## src/rtl/leitor_7seg_pkg.sv

```systemverilog
// Shared constants and types for the 7-segment reader: segment patterns,
// special BCD codes and the frame FSM state encoding.
package leitor_7seg_pkg;

    // seg[6:0] = {a,b,c,d,e,f,g}, active-high
    localparam logic [6:0] SEG_0     = 7'h7E;
    localparam logic [6:0] SEG_1     = 7'h30;
    localparam logic [6:0] SEG_2     = 7'h6D;
    localparam logic [6:0] SEG_3     = 7'h79;
    localparam logic [6:0] SEG_4     = 7'h33;
    localparam logic [6:0] SEG_5     = 7'h5B;
    localparam logic [6:0] SEG_6     = 7'h1F;
    localparam logic [6:0] SEG_7     = 7'h70;
    localparam logic [6:0] SEG_8     = 7'h7F;
    localparam logic [6:0] SEG_9     = 7'h7B;
    localparam logic [6:0] SEG_BLANK = 7'h00;

    localparam logic [3:0] BCD_INVALID = 4'hE;
    localparam logic [3:0] BCD_BLANK   = 4'hF;

    typedef enum logic {
        COLETA = 1'b0,
        PRONTO = 1'b1
    } estado_t;

endpackage

```

## src/rtl/seg7_para_bcd.sv

```systemverilog
// Combinational lookup from a 7-segment pattern to a BCD digit plus an
// error flag for patterns that are neither a digit nor blank.
module seg7_para_bcd
    import leitor_7seg_pkg::*;
(
    input  logic [6:0] padrao,
    output logic [3:0] bcd,
    output logic       err
);

    always_comb begin
        bcd = BCD_INVALID;
        err = 1'b1;
        case (padrao)
            SEG_0:     begin bcd = 4'd0;      err = 1'b0; end
            SEG_1:     begin bcd = 4'd1;      err = 1'b0; end
            SEG_2:     begin bcd = 4'd2;      err = 1'b0; end
            SEG_3:     begin bcd = 4'd3;      err = 1'b0; end
            SEG_4:     begin bcd = 4'd4;      err = 1'b0; end
            SEG_5:     begin bcd = 4'd5;      err = 1'b0; end
            SEG_6:     begin bcd = 4'd6;      err = 1'b0; end
            SEG_7:     begin bcd = 4'd7;      err = 1'b0; end
            SEG_8:     begin bcd = 4'd8;      err = 1'b0; end
            SEG_9:     begin bcd = 4'd9;      err = 1'b0; end
            SEG_BLANK: begin bcd = BCD_BLANK; err = 1'b0; end
            default:   ;
        endcase
    end

endmodule

```

## src/rtl/leitor_7seg.sv

```systemverilog
// Samples a multiplexed 7-segment bus, debounces each digit and emits whole
// frames on a valid/ready port. Define LEITOR_7SEG_DP_EN to capture the DP.
module leitor_7seg
    import leitor_7seg_pkg::*;
#(
    parameter int N_DIGITS   = 4,
    parameter int STABLE_CNT = 3
) (
    input  logic                  clk,
    input  logic                  reset,
    input  logic [7:0]            seg,
    input  logic [N_DIGITS-1:0]   dig_sel,
    output logic                  out_valid,
    input  logic                  out_ready,
    output logic [4*N_DIGITS-1:0] out_bcd,
    output logic [N_DIGITS-1:0]   out_err,
    output logic [N_DIGITS-1:0]   out_dp,
    output estado_t               estado
);

    // Handshake: a frame moves to the consumer on any rising edge where
    // out_valid && out_ready; out_bcd/out_err/out_dp hold while out_valid && !out_ready.

    localparam int CW = $clog2(STABLE_CNT + 1);
    localparam logic [CW-1:0]       CNT_MAX = CW'(STABLE_CNT);
    localparam logic [N_DIGITS-1:0] SEL_UM  = N_DIGITS'(1);
`ifdef LEITOR_7SEG_DP_EN
    localparam logic DP_ON = 1'b1;
`else
    localparam logic DP_ON = 1'b0;
`endif
    // With DP disabled bit 7 is masked out of the compare and the capture
    localparam logic [7:0] CMP_MASK = {DP_ON, 7'h7F};

    logic [7:0]            seg_r, seg_p;
    logic [N_DIGITS-1:0]   sel_r, sel_p;
    logic [CW-1:0]         cnt, cnt_next;
    logic [N_DIGITS-1:0]   mask;
    logic [4*N_DIGITS-1:0] work_bcd;
    logic [N_DIGITS-1:0]   work_err, work_dp;
    estado_t               state, state_next;

    logic                  one_hot, differ, captura, transfer;
    logic [3:0]            dec_bcd;
    logic                  dec_err;

    seg7_para_bcd u_dec (
        .padrao (seg_r[6:0]),
        .bcd    (dec_bcd),
        .err    (dec_err)
    );

    assign estado = state;

    always_comb begin
        one_hot  = (sel_r != '0) && ((sel_r & (sel_r - SEL_UM)) == '0);
        differ   = (sel_r != sel_p) || (((seg_r ^ seg_p) & CMP_MASK) != 8'h00);
        cnt_next = cnt;
        if (!one_hot)
            cnt_next = '0;
        else if (differ)
            cnt_next = CW'(1);
        else if (cnt != CNT_MAX)
            cnt_next = cnt + CW'(1);
        captura  = one_hot && (cnt_next == CNT_MAX) && (state == COLETA)
                   && ((sel_r & mask) == '0);
        transfer = (state == PRONTO) && (!out_valid || out_ready);
    end

    always_comb begin
        state_next = state;
        case (state)
            COLETA:  if (&mask) state_next = PRONTO;
            PRONTO:  if (transfer) state_next = COLETA;
            default: state_next = COLETA;
        endcase
    end

    always_ff @(posedge clk) begin
        if (reset) begin
            seg_r     <= '0;
            seg_p     <= '0;
            sel_r     <= '0;
            sel_p     <= '0;
            cnt       <= '0;
            mask      <= '0;
            work_bcd  <= '0;
            work_err  <= '0;
            work_dp   <= '0;
            state     <= COLETA;
            out_valid <= 1'b0;
            out_bcd   <= '0;
            out_err   <= '0;
            out_dp    <= '0;
        end else begin
            seg_r <= seg;
            seg_p <= seg_r;
            sel_r <= dig_sel;
            sel_p <= sel_r;
            cnt   <= cnt_next;
            state <= state_next;

            if (transfer) begin
                out_bcd   <= work_bcd;
                out_err   <= work_err;
                out_dp    <= work_dp;
                out_valid <= 1'b1;
                mask      <= '0;
            end else if (out_valid && out_ready) begin
                out_valid <= 1'b0;
            end

            // captura is only possible in COLETA, transfer only in PRONTO
            if (captura) begin
                mask <= mask | sel_r;
                for (int k = 0; k < N_DIGITS; k++) begin
                    if (sel_r[k]) begin
                        work_bcd[4*k +: 4] <= dec_bcd;
                        work_err[k]        <= dec_err;
                        work_dp[k]         <= seg_r[7] & DP_ON;
                    end
                end
            end
        end
    end

endmodule

```

## config.mk

```make
export PLATFORM = asap7
export DESIGN_NAME = leitor_7seg
export DESIGN_NICKNAME = d
export VERILOG_FILES = /design/src/rtl/leitor_7seg_pkg.sv /design/src/rtl/seg7_para_bcd.sv /design/src/rtl/leitor_7seg.sv
export SDC_FILE = /design/constraint.sdc
export NUM_CORES = 1
export LEC_CHECK = 0
export ABC_AREA = 1
export ABC_CLOCK_PERIOD_IN_PS = 333
export BUFFER_PORTS_ARGS = -buffer_cell BUFx3_ASAP7_75t_R
export CORE_MARGIN = 1.5
export CORE_UTILIZATION = 45
export CORNER = TC
export DETAILED_ROUTE_END_ITERATION = 6
export GPL_TIMING_DRIVEN = 0
export PLACE_DENSITY = 0.61
export RECOVER_POWER = 25
export SETUP_SLACK_MARGIN = 40.0
export SLEW_MARGIN = 25
export SYNTH_ARGS = -nofsm -noshare
export SYNTH_HDL_FRONTEND = slang
export SYNTH_SLANG_ARGS = --single-unit
```

## constraint.sdc

```tcl
# times in ps, capacitances in fF
create_clock -name clk -period 333 [get_ports clk]
set_input_delay 66.6 -clock clk [delete_from_list [all_inputs] [get_ports clk]]
set_output_delay 66.6 -clock clk [all_outputs]
set_load 5 [all_outputs]
```

==> results of run 1 <==
## per-stage QoR
| stage | util (%) | cells |
|---|---|---|
| floorplan | - | 385 |
| global placement | 50.64 | 497 |
| detailed placement | 50.64 | 497 |
| CTS | 54.77 | 535 |
| global route | 55.43 | 538 |
| finish | 55.43 | 538 |
## cells in the final DEF, fill, tap and decap left out, types with 2 or more instances in the layout
master / netlist / layout
INVx2: 5 / 4
BUFx4f: 3 / 2
BUFx4: 0 / 10
INVx4: 0 / 2
XNOR2x2: 3 / 3
AOI21x1: 29 / 29
NOR2x1: 30 / 29
NOR3x1: 3 / 2
XOR2x1: 3 / 3
DFFHQNx1: 70 / 70
NAND3x1: 21 / 16
BUFx12f: 3 / 4
OA21x2: 44 / 44
NOR2x2: 2 / 3
BUFx3: 0 / 46
AND2x2: 19 / 18
NAND2x1: 21 / 17
INVx3: 0 / 2
INVx1: 58 / 57
XOR2x2: 7 / 7
BUFx2: 16 / 27
BUFx6f: 4 / 8
TIELOx1: 1 / 4
AND3x1: 5 / 5
BUFx10: 0 / 2
NAND3x2: 2 / 7
OAI21x1: 25 / 25
NAND2x2: 2 / 6
## what timing repair did
| item | 4_1_cts | 5_1_grt |
|---|---|---|
| endpoints found under the setup margin | 24 | 24 |
| pin swaps | 1 | 10 |
| setup buffers | 21 | 2 |
| cloned | 1 | 1 |
| hold endpoints to repair | 0 | 0 |
| resized for setup | 14 | 11 |
## layer usage
layer	vias up	global-route usage (%)
M1	1324	-
M2	1630	12.14
M3	74	11.48
M4	24	2.494
M5	0	1.820
M6	0	0
M7	-	0
## layout make-up
class | count | share of cell area (%)
buffer | 26 | 4.320
clock buffer | 14 | 2.559
clock inverter | 2 | 0.2348
inverter | 63 | 4.672
multi-input combinational | 222 | 42.38
sequential | 70 | 32.87
tap | 78 | 3.663
tie | 4 | 0.2818
timing repair buffer | 59 | 9.016
## path summary, 6_finish.rpt
path	from	cells after the start	to	slack (ps)
worst max-delay path	sel_r[1]$_SDFF_PP0_	12	work_bcd[6]$_SDFFE_PP0P_	30
worst max register to register	sel_r[1]$_SDFF_PP0_	12	work_bcd[6]$_SDFFE_PP0P_	30
worst min-delay path	seg[3]	2	seg_r[3]$_SDFF_PP0_	21
worst min register to register	mask[0]$_SDFFE_PP0P_	1	mask[0]$_SDFFE_PP0P_	56
## registers in the layout, indices dropped and copies added (netlist names), 4 cells and up
register and flops:
mask 4, seg_p 7, work_bcd 16, sel_r 4, seg_r 7, work_err 4, out_bcd 16, sel_p 4
out_err 4
## worst max-delay path: cells and delay by family, from the launching register on
family          cells  cell delay (ps)
compound gates      2               32
xor+xnor            1               28
flops               1               51
simple gates        6              101
buf+inv             3               74
## cell families after synthesis
| family | count (synthesis) | share of synthesized area [%] |
|---|---|---|
| XOR/XNOR | 13 | 4.145 |
| AND/OR/NAND/NOR | 108 | 23.08 |
| flip-flops | 70 | 39.75 |
| other | 1 | 0.08518 |
| buffers and inverters | 89 | 11.13 |
| AO/OA/AOI/OAI | 101 | 21.81 |
## power by group through the flow
stage               logic [mW]  clock network, mW  registers, mW
detailed placement      0.0530                  0          0.264
CTS                     0.0624              0.175          0.253
finish                  0.0627              0.172          0.253
global route            0.0657              0.183          0.253
global placement        0.0525                  0          0.264
floorplan               0.0453                  0          0.264
==> results list, run 1 <==
- The share of total power dissipated in combinational logic is 12.8%.
- Number of I/O port buffers: 34
* Final setup fails: 0
- Yosys synthesis warning count: 1
* # rows: 39
- The first global-routing pass estimated 1393 µm of wire.
- Syn Inst Count: 382
- Final Worst Setup Slack: 30.45 ps
- Internal cell power: 0.3632 mW
* Most frequent cells after synthesis: DFFHQNx1, INVx1, OA21x2
- Share of final-layout standard cells stronger than drive strength 1: 43.04%
- Filler Cell Count: 607
- Wire segments on M4 add up to 46 µm in the final route.
- Registers take 20.41 µm².
- Before CTS, the worst setup slack after placement is 17.67 ps.
* P&R area growth vs syn: 20.93%
- For the final database, setup skew stands at 3.871 ps.
- Per report_power, the clock group accounts for 35.3% of the total.
- Worst voltage drop across the vdd grid: 2.960 mV
- Critical Path, Cell by Cell: BUFx2, XOR2x1, NOR2x1, NAND2x2, NOR2x2, NAND2x2, OAI21x1, NOR2x2, BUFx6f, BUFx12f, NAND3x1, AOI21x1
- Via density per instance: 5.673
- Max-cap violations in this run came to 0.
- Cell leakage power: 62.27 nW
* Cell Area, Synth: 51.35 µm²
- Max Slew Vio Count: 0
- Summing the sequential cell areas from Yosys gives 39.75% of the chip area.
* Period minus WS final: 302.6 ps
- At the end of routability-driven placement, the weighted congestion stood at 0.5054.
- Maximum root-to-sink buffer count: 2
- Actual slew at the worst max-slew pin: 73.93 ps
* Top routing layer in use: M5
- IO Count: 41
* Power density over the cells: 7861 nW/µm²
- Die height: 13.68 µm
- Final TNS setup: 0 ps
- Global routing used 5.731% of the available tracks.
* Final Power: 0.4881 mW
- The largest total area in the synthesized netlist belongs to DFFHQNx1.
- Setup repair after global routing missed its margin: true
- Cell type of the slowest stage on the worst timing path: DFFHQNx1
* Total die area: 187.2 µm²
* Routed M2 length: 355 µm
- Floorplan die width: 13.68 µm
- Once the floorplan was initialized, standard cells occupied 45.84% of the core.
- The routed design has 849 µm of wire.
- Sequential share of power: 51.9%
- For this run, asynchronously set or reset flops after synthesis account for 0%.
* Placeable core region: 112.0 µm²
- Remaining max-slew budget at the tightest pin: 76.90%
- Average wire length per cell after detail routing: 1.578 µm
- Part of the cycle the worst path needs: 90.86%
- DRC Markers: 0
- STA puts the critical path data required time at 384 ps.
* Share of the synthesized area in the top cell type: 39.75%
- Hold Crit Class: input pin to flop
* Number of global-route vias before repair: 2976
* Final cell area excluding filler cells: 62.10 µm²
- The worst setup path is launched from a flop.
* HPWL after detailed placement: 617.8 µm
- In this run, post-CTS hold repair placed 0 buffers.
- Outcome: finished clean
- CTS H-Tree Depth: 3
* Mean post-synth cell area: 0.1344 µm²
- The count of nets left with antenna violations once routing finished came out at 0.
- Latest clock arrival within the worst-skew pair: 62 ps
- Worst hold slack after final layout: 20.57 ps
- Upper clock frequency limit: 3305 MHz
* Top-count cell post-synth: DFFHQNx1
- Final hold viol count: 0
- Net switching is 25.57% of the power.
- Inserted Clock Buffers: 9
* First DRT Iteration DRCs: 53
* Via count of the routed design: 3052
* Area of combinational cells with multiple inputs: 26.32 µm²
- In the synthesized netlist the dominant register cell turns out to be DFFHQNx1.
- After global routing the overflow that remains totals 0.
- The synthesized netlist contains 29 unique library cells.
* Clk slew on worst S/H paths: 22 ps
- Along the worst path, the maximum fanout reaches 5.
- The first detailed-routing pass took 3 iterations.
- Maximum number of pins on one net before global-route repair: 12
- The critical path is of the flop to flop type.
- The tree is rooted in a BUFx4.
* Area contributors post-synth: DFFHQNx1, OA21x2, AOI21x1
- Antenna Diode Count: 0
* Post-layout net count: 470
- Number of storage elements in the synthesis netlist: 70
- Placed instance area: 56.73 µm²
* Clock tree from TritonCTS: done
- Counting every sink on the clock net gives 70.
- STA classifies the critical path endpoint as a flop.
- Switching power: 0.1248 mW
- Arrival time worst endpoint: 354 ps
* Largest stage delay on the critical path: 51 ps
- Wire length on M3: 426 µm
(Power assumes the default switching activity.)
==> run 2: changes to the inputs <==
ABC_AREA = unset   (was 1)
PLACE_DENSITY = 0.62   (was 0.61)
==> results list, run 2 <==
- The largest stage delay on the critical path was 56 ps (was 51 ps).
- Die height: 13.08 µm (was 13.68 µm)
* Initial core utilization: 46.85% (was 45.84%)
- Total die area: 171.1 µm² (was 187.2 µm²)
- Routed wire length on M4: 60 µm (was 46 µm)
* Logic depth of the worst register-to-register path: 7 (was 12)
- CP endpoint kind: flop (unchanged)
* Worst voltage drop across the vdd grid: 3.154 mV (was 2.960 mV)
* Max Slew Vio Count: 0 (unchanged)
* Type of the worst setup path: flop to flop (unchanged)
* Placed instance area: 50.94 µm² (was 56.73 µm²)
* Fin Clk Skew: 7.226 ps (was 3.871 ps)
* Fraction of registers with async set/reset: 0% (unchanged)
- Share of final-layout standard cells stronger than drive strength 1: 42.75% (was 43.04%)
* Upper clock frequency limit: 3305 MHz (about the same)
* Worst hold slack after final layout: 9.417 ps (was 20.57 ps)
- Routed M2 length: 334 µm (was 355 µm)
- Complex-gate fraction of the synthesized area: 15.94% (was 21.81%)
* Family of cells with the greatest summed delay on the critical path: simple AND/OR/NAND/NOR gates (unchanged)
* Switching portion of total power: 26.45% (was 25.57%)
- IO Count: 41 (unchanged)
- Outcome: finished clean (unchanged).
* Maximum number of pins on one net before global-route repair: 14 (was 12)
- The via count of the first global-routing pass was 2778 (was 2976).
- Part of the cycle the worst path needs: 90.86% (about the same)
- The slew at the pin closest to its max-slew limit came to 57.56 ps (was 73.93 ps).
- The arrival time of the worst setup path is 356 ps (was 354 ps).
- Internal cell power: 0.3549 mW (was 0.3632 mW)
- Remaining antenna violation count after routing: 0 (unchanged)
* Final hold viol count: 0 (unchanged)
- Inserted Clock Buffers: 9 (unchanged)
* Floorplan die width: 13.08 µm (was 13.68 µm)
* First DRT Iteration DRCs: 68 (was 53)
- Period minus WS final: 302.6 ps (about the same)
- The CTS tree is done (unchanged).
- Global routing usage summed across all routing layers: 6.116% (was 5.731%)
- The number of remaining DRC errors is 0 (unchanged).
- The register clock-pin slew on the reported worst setup and hold paths came to 41 ps (was 22 ps).
- CP bufs+invs: 1 (was 3)
- Cell type of the slowest stage on the worst timing path: DFFHQNx1 (unchanged)
- The maximum count of clock buffers along a single path came to 2 (unchanged).
- The M3 layer wire length in the routed design is 404 µm (was 426 µm).
* Maximum capacitance violations: 0 (unchanged)
- The routed length per placed instance is 1.706 µm (was 1.578 µm).
- Top-count cell post-synth: DFFHQNx1 (unchanged)
- Switching power: 0.1277 mW (was 0.1248 mW)
- Iteration count of the initial detailed-routing pass: 4 (was 3)
* Final cell area excluding filler cells: 54.15 µm² (was 62.10 µm²)
* Share of total power in combinational logic: 10.6% (was 12.8%)
- The commonest non-fill, non-tap cell in the layout is DFFHQNx1 (unchanged).
* Yosys synthesis warning count: 1 (unchanged)
* Number of unique standard cell types used by synthesis: 38 (was 29)
- Final TNS setup: 0 ps (unchanged)
* Simple-gate portion of the synthesized area: 23.69% (was 23.08%)
- The standard cell core area is 97.63 µm² (was 112.0 µm²).
- The sequential group share of total power was 52.1% (was 51.9%).
- Num Clock Sinks: 70 (unchanged)
- The classification of the worst-slack hold path is input pin to flop (unchanged).
* HPWL after detailed placement: 609 µm (was 617.8 µm)
- Proportion of power drawn by the clock network: 37.3% (was 35.3%)
- The most frequently used flop master after synthesis was DFFHQNx1 (unchanged).
- The adder-cell area share of the yosys netlist was 0% (unchanged).
- Final Worst Setup Slack: 30.43 ps (was 30.45 ps)
* Crit start category: flop (unchanged)
- Filler Cell Count: 528 (was 607)
- The power per standard cell area came to 8914 nW/µm² (was 7861 nW/µm²).
* Buffer type at the clock tree root: BUFx2 (was BUFx4)
* Syn Inst Count: 342 (was 382)
- Largest area contributor in the netlist: DFFHQNx1 (unchanged)
* Depth of the critical timing path with buffers and inverters included: 7 (was 12)
- Antenna Diode Count: 0 (unchanged)
- Wire length after detailed routing: 829 µm (was 849 µm)
* Setup repair after global routing missed its margin: true (unchanged)
* Main combinational cell family by area after synthesis: simple AND/OR/NAND/NOR gates (unchanged)
* Share of the yosys chip area belonging to registers: 44.63% (was 39.75%)
* Number of I/O port buffers: 34 (unchanged)
* Most frequent cells after synthesis: DFFHQNx1, INVx1, AND3x1 (was DFFHQNx1, INVx1, OA21x2)
- The top-area cell type share of the netlist area was 44.63% (was 39.75%).
- Via count of the routed design: 3053 (was 3052)
* Area contributors post-synth: DFFHQNx1, OA211x2, AND3x1 (was DFFHQNx1, OA21x2, AOI21x1)
* P&R area growth vs syn: 18.39% (was 20.93%)
- Critical Path, Cell by Cell: BUFx2, XNOR2x1, AND4x2, AND5x2, OR5x2, AND3x1, AO21x2 (was BUFx2, XOR2x1, NOR2x1, NAND2x2, NOR2x2, NAND2x2, OAI21x1, NOR2x2, BUFx6f, BUFx12f, NAND3x1, AOI21x1).
* CP required: 387 ps (was 384 ps)
- The worst slack at placement came to 27.93 ps (was 17.67 ps).
- The number of nets in the final layout is 424 (was 470).
- Highest-count cells in the layout ignoring fill and taps: DFFHQNx1, INVx1, BUFx3 (unchanged).
- Cell Area, Synth: 45.74 µm² (was 51.35 µm²)
- Via density per instance: 6.282 (was 5.673)
* Number of storage elements in the synthesis netlist: 70 (unchanged)
- The global route total overflow came to 0 (unchanged).
- # rows: 36 (was 39)
- The xor/xnor share of the synthesized area is 4.495% (was 4.145%).
* Mean post-synth cell area: 0.1337 µm² (was 0.1344 µm²)
- CTS H-Tree Depth: 3 (unchanged)
* Finished Core Util: 55.47% (was 55.43%)
- The number of setup violations in the final report is 0 (unchanged).
- Peak fanout along the critical path: 10 (was 5)
- Leading registers by flop count: out_bcd x16, work_bcd x16 (unchanged).
* Final GP Congestion: 0.5149 (was 0.5054)
- Latest clock arrival within the worst-skew pair: 66 ps (was 62 ps)
* First-pass GRT wire length: 1320 µm (was 1393 µm)
* Number of cells on the worst hold path: 2 (unchanged)
- Cell leakage power: 53.02 nW (was 62.27 nW)
- Remaining max-slew budget at the tightest pin: 82.01% (was 76.90%)
==> run 2: cell types whose count changed in the layout (fill, tap and decap cells not counted), moves of 12 or more <==
cell,previous run,this run
NOR2x1,29,17
AOI21x1,29,6
OA21x2,44,5
OA211x2,0,23
NAND3x1,16,0
OR3x1,1,24
AND3x1,5,29
AO21x2,0,20
OAI21x1,25,2
==> run 2: timing repair <==
action                     CTS  global route
setup endpoints to repair   21            21
pin swaps                    5             1
resized for setup            4             4
gates cloned                 0             0
setup buffers                5            14
hold buffers                 0             0
==> run 2: stage by stage <==
| stage | std cells | power (mW) |
|---|---|---|
| 2_1_floorplan | 345 | 0.3027 |
| 3_3_place_gp | 451 | 0.3098 |
| 3_5_place_dp | 451 | 0.3102 |
| 4_1_cts | 472 | 0.4822 |
| 5_1_grt | 486 | 0.4946 |
| 6_report | 486 | 0.4827 |
==> run 2: routing by layer <==
layer	global-route usage, %	vias up	share of wire, %
M2	13.23	1609	40
M7	0	-	0
M4	2.005	36	7.2
M5	2.352	0	3.6
M1	-	1256	-
M3	12.26	152	49
M6	0	0	0
==> run 2: power groups by stage <==
stage | Combinational [mW] | Clock (mW) | Sequential [mW]
2_1_floorplan | 0.0393 | 0 | 0.263
3_3_place_gp | 0.0463 | 0 | 0.264
3_5_place_dp | 0.0466 | 0 | 0.264
4_1_cts | 0.0489 | 0.181 | 0.252
5_1_grt | 0.0533 | 0.189 | 0.252
6_report | 0.0510 | 0.180 | 0.252
==> run 2: cell type report <==
type	instances	area [µm²]	share of cell area, %
multi-input combinational	189	20.54	37.94
sequential	70	20.43	37.72
timing repair buffer	53	4.666	8.616
inverter	54	2.362	4.362
tap	72	2.100	3.877
buffer	28	2.056	3.796
clock buffer	12	1.414	2.612
clock inverter	4	0.4082	0.7539
tie	4	0.1750	0.3231
==> run 2: cell families (layout without fill, tap and decap cells) <==
| group | Yosys count | after routing |
|---|---|---|
| buffers and inverters | 82 | 151 |
| other | 1 | 4 |
| xor gates and xnor gates | 12 | 12 |
| AOI/OAI and AO/OA | 64 | 64 |
| DFF | 70 | 70 |
| and+or+nand+nor | 113 | 113 |
==> run 2: worst paths after layout <==
check | slack, ps | end | startpoint
setup reg to reg | 30 | work_bcd[10]$_SDFFE_PP0P_ | seg_r[2]$_SDFF_PP0_
hold reg to reg | 56 | mask[0]$_SDFFE_PP0P_ | mask[0]$_SDFFE_PP0P_
setup / recovery | 30 | work_bcd[10]$_SDFFE_PP0P_ | seg_r[2]$_SDFF_PP0_
hold / removal | 9 | seg_r[5]$_SDFF_PP0_ | seg[5]
==> run 3: changes to the inputs <==
CORE_UTILIZATION = 58   (was 45)
PLACE_DENSITY = 0.77   (was 0.62)
==> results list, run 3 (same netlist as run 2, synthesis figures left out) <==
- First-pass GRT wire length: 1289 µm (was 1320 µm)
- Part of the cycle the worst path needs: 91.48% (was 90.86%)
- The number of setup violations in the final report was 0 (unchanged).
* Arrival time worst endpoint: 368 ps (was 356 ps)
- Leading cell type in the layout, fill and taps excluded: DFFHQNx1 (unchanged)
- Highest-count cells in the layout ignoring fill and taps: DFFHQNx1, INVx1, BUFx3 (unchanged)
- The routed length per placed instance came to 1.669 µm (was 1.706 µm).
* Count of placed standard cells including taps: 443 (was 451)
* P&R area growth vs syn: 19.99% (was 18.39%)
- The final critical path time including I/O delays and setup was 304.6 ps (was 302.6 ps).
- Leading registers by flop count: out_bcd x16, work_bcd x16 (unchanged).
- The maximum count of clock buffers along a single path came to 2 (unchanged).
* Via density per instance: 6.361 (was 6.282)
* Remaining max-slew budget at the tightest pin: 82.35% (was 82.01%)
* Iteration count of the initial detailed-routing pass: 2 (was 4)
* Cell leakage power: 54.88 nW (was 53.02 nW)
* CP required: 397 ps (was 387 ps)
* Placeable core region: 76.52 µm² (was 97.63 µm²)
* Final instance count without filler cells: 477 (was 486)
* Actual slew at the worst max-slew pin: 56.47 ps (was 57.56 ps)
* Type of the worst setup path: flop to flop (unchanged)
* Maximum capacitance violations: 0 (unchanged)
- The HPWL after detailed placement was 562.9 µm (was 609 µm).
- Hold Crit Class: input pin to flop (unchanged)
- The starting density of the core was 59.77% (was 46.85%).
- Global routing usage summed across all routing layers: 7.215% (was 6.116%)
- Clk slew on worst S/H paths: 37 ps (was 41 ps)
* Upper clock frequency limit: 3283 MHz (was 3305 MHz)
- The number of port buffers came to 34 (unchanged).
* Power density over the cells: 10100 nW/µm² (was 8914 nW/µm²)
- Clock tree from TritonCTS: done (unchanged)
- The endpoint kind of the worst setup timing path is a flop (unchanged).
* Latest clock arrival within the worst-skew pair: 65 ps (was 66 ps)
- The width of the die is 11.88 µm (was 13.08 µm).
* CTS H-Tree Depth: 3 (unchanged)
* Placed instance area: 50.71 µm² (was 50.94 µm²)
- The via count of the first global-routing pass was 2869 (was 2778).
* Peak fanout along the critical path: 8 (was 10)
* DRC Markers: 0 (unchanged)
- The count of inserted antenna diode cells came to 0 (unchanged).
- Num Clock Sinks: 70 (unchanged)
- # rows: 32 (was 36)
* Routed wire length on M4: 73 µm (was 60 µm)
* Remaining antenna violation count after routing: 0 (unchanged)
- The accumulated negative setup slack was 0 ps (unchanged).
- IO Count: 41 (unchanged)
- Outcome: finished clean (unchanged)
* Finished Core Util: 71.72% (was 55.47%)
* Share of final-layout standard cells stronger than drive strength 1: 43.58% (was 42.75%)
- The setup skew after layout is 5.662 ps (was 7.226 ps).
- The final weighted congestion in routability-driven placement is 0.5352 (was 0.5149).
- Buffer type at the clock tree root: BUFx2 (unchanged)
* Post-layout net count: 423 (was 424)
- The type of origin of the critical path is a flop (unchanged).
- Inserted Clock Buffers: 9 (unchanged)
* Worst hold slack after final layout: 11.59 ps (was 9.417 ps)
- Die height: 11.88 µm (was 13.08 µm)
- Setup repair after global routing missed its margin: true (unchanged)
* Wire length on M3: 397 µm (was 404 µm)
- The M2 layer wirelength in the final routing came to 298 µm (was 334 µm).
- Final cell area excluding filler cells: 54.88 µm² (was 54.15 µm²)
* First DRT Iteration DRCs: 70 (was 68)
* Wire length after detailed routing: 796 µm (was 829 µm)
* GRT Residual Overflow: 0 (unchanged)
* Final hold viol count: 0 (unchanged)
- The max-slew violation count came to 0 (unchanged).
* Maximum number of pins on one net before global-route repair: 13 (was 14)
- Total die area: 141.1 µm² (was 171.1 µm²)
* Worst voltage drop across the vdd grid: 2.464 mV (was 3.154 mV)
- Via count of the routed design: 3034 (was 3053)
run 3: cell type report:
| class | instances | area, µm² |
|---|---|---|
| buffer | 28 | 2.158 |
| clock buffer | 16 | 2.697 |
| fill | 414 | 21.64 |
| inverter | 54 | 2.362 |
| multi-input combinational | 189 | 20.60 |
| sequential | 70 | 20.43 |
| tap | 64 | 1.866 |
| tie | 4 | 0.1750 |
| timing repair buffer | 52 | 4.593 |
run 3: where the power goes:
group	internal, mW	switching, mW	total (mW)
Combinational	0.0239	0.0277	0.0516
Clock	0.159	0.0918	0.251
Sequential	0.250	0.00208	0.252
Total	0.432	0.122	0.554
run 3: stage by stage:
step | worst slack (ps) | power [mW]
4_1_cts | 39.61 | 0.5533
2_1_floorplan | 47.56 | 0.3027
5_1_grt | 20.58 | 0.5643
6_report | 28.36 | 0.5541
3_3_place_gp | 29.51 | 0.3093
3_5_place_dp | 29.44 | 0.3097
run 3: critical path, cell delays in order (launching register included):
cell and delay (ps):
DFFHQNx1 56, BUFx2 35, XNOR2x1 27, AND4x2 46
NAND3x2 17, OR5x2 70, AND3x1 25, AO21x2 25
run 3: timing repair:
action                                  in CTS  in global routing
setup buffers                               14                  4
hold buffers                                 0                  0
gates cloned                                 0                  0
pin swaps                                    6                  8
endpoints found under the setup margin      21                 23
gates resized for setup                      5                  7
run 3: worst paths after layout:
check	startpoint	endpoint	slack (ps)	depth (start not counted)
min reg2reg	mask[0]$_SDFFE_PP0P_	mask[0]$_SDFFE_PP0P_	55	1
max	sel_r[2]$_SDFF_PP0_	work_bcd[1]$_SDFFE_PP0P_	28	7
max reg2reg	sel_r[2]$_SDFF_PP0_	work_bcd[1]$_SDFFE_PP0P_	28	7
min	seg[4]	seg_r[4]$_SDFF_PP0_	12	2
run 3: routing by layer:
| metal | global-route usage (%) | part of all wire (%) | vias up |
|---|---|---|---|
| M2 | 15.13 | 37 | 1589 |
| M5 | 2.638 | 3.3 | 0 |
| M6 | 0 | 0 | 0 |
| M1 | - | - | 1253 |
| M7 | 0 | 0 | - |
| M3 | 14.63 | 50 | 160 |
| M4 | 2.849 | 9.2 | 32 |
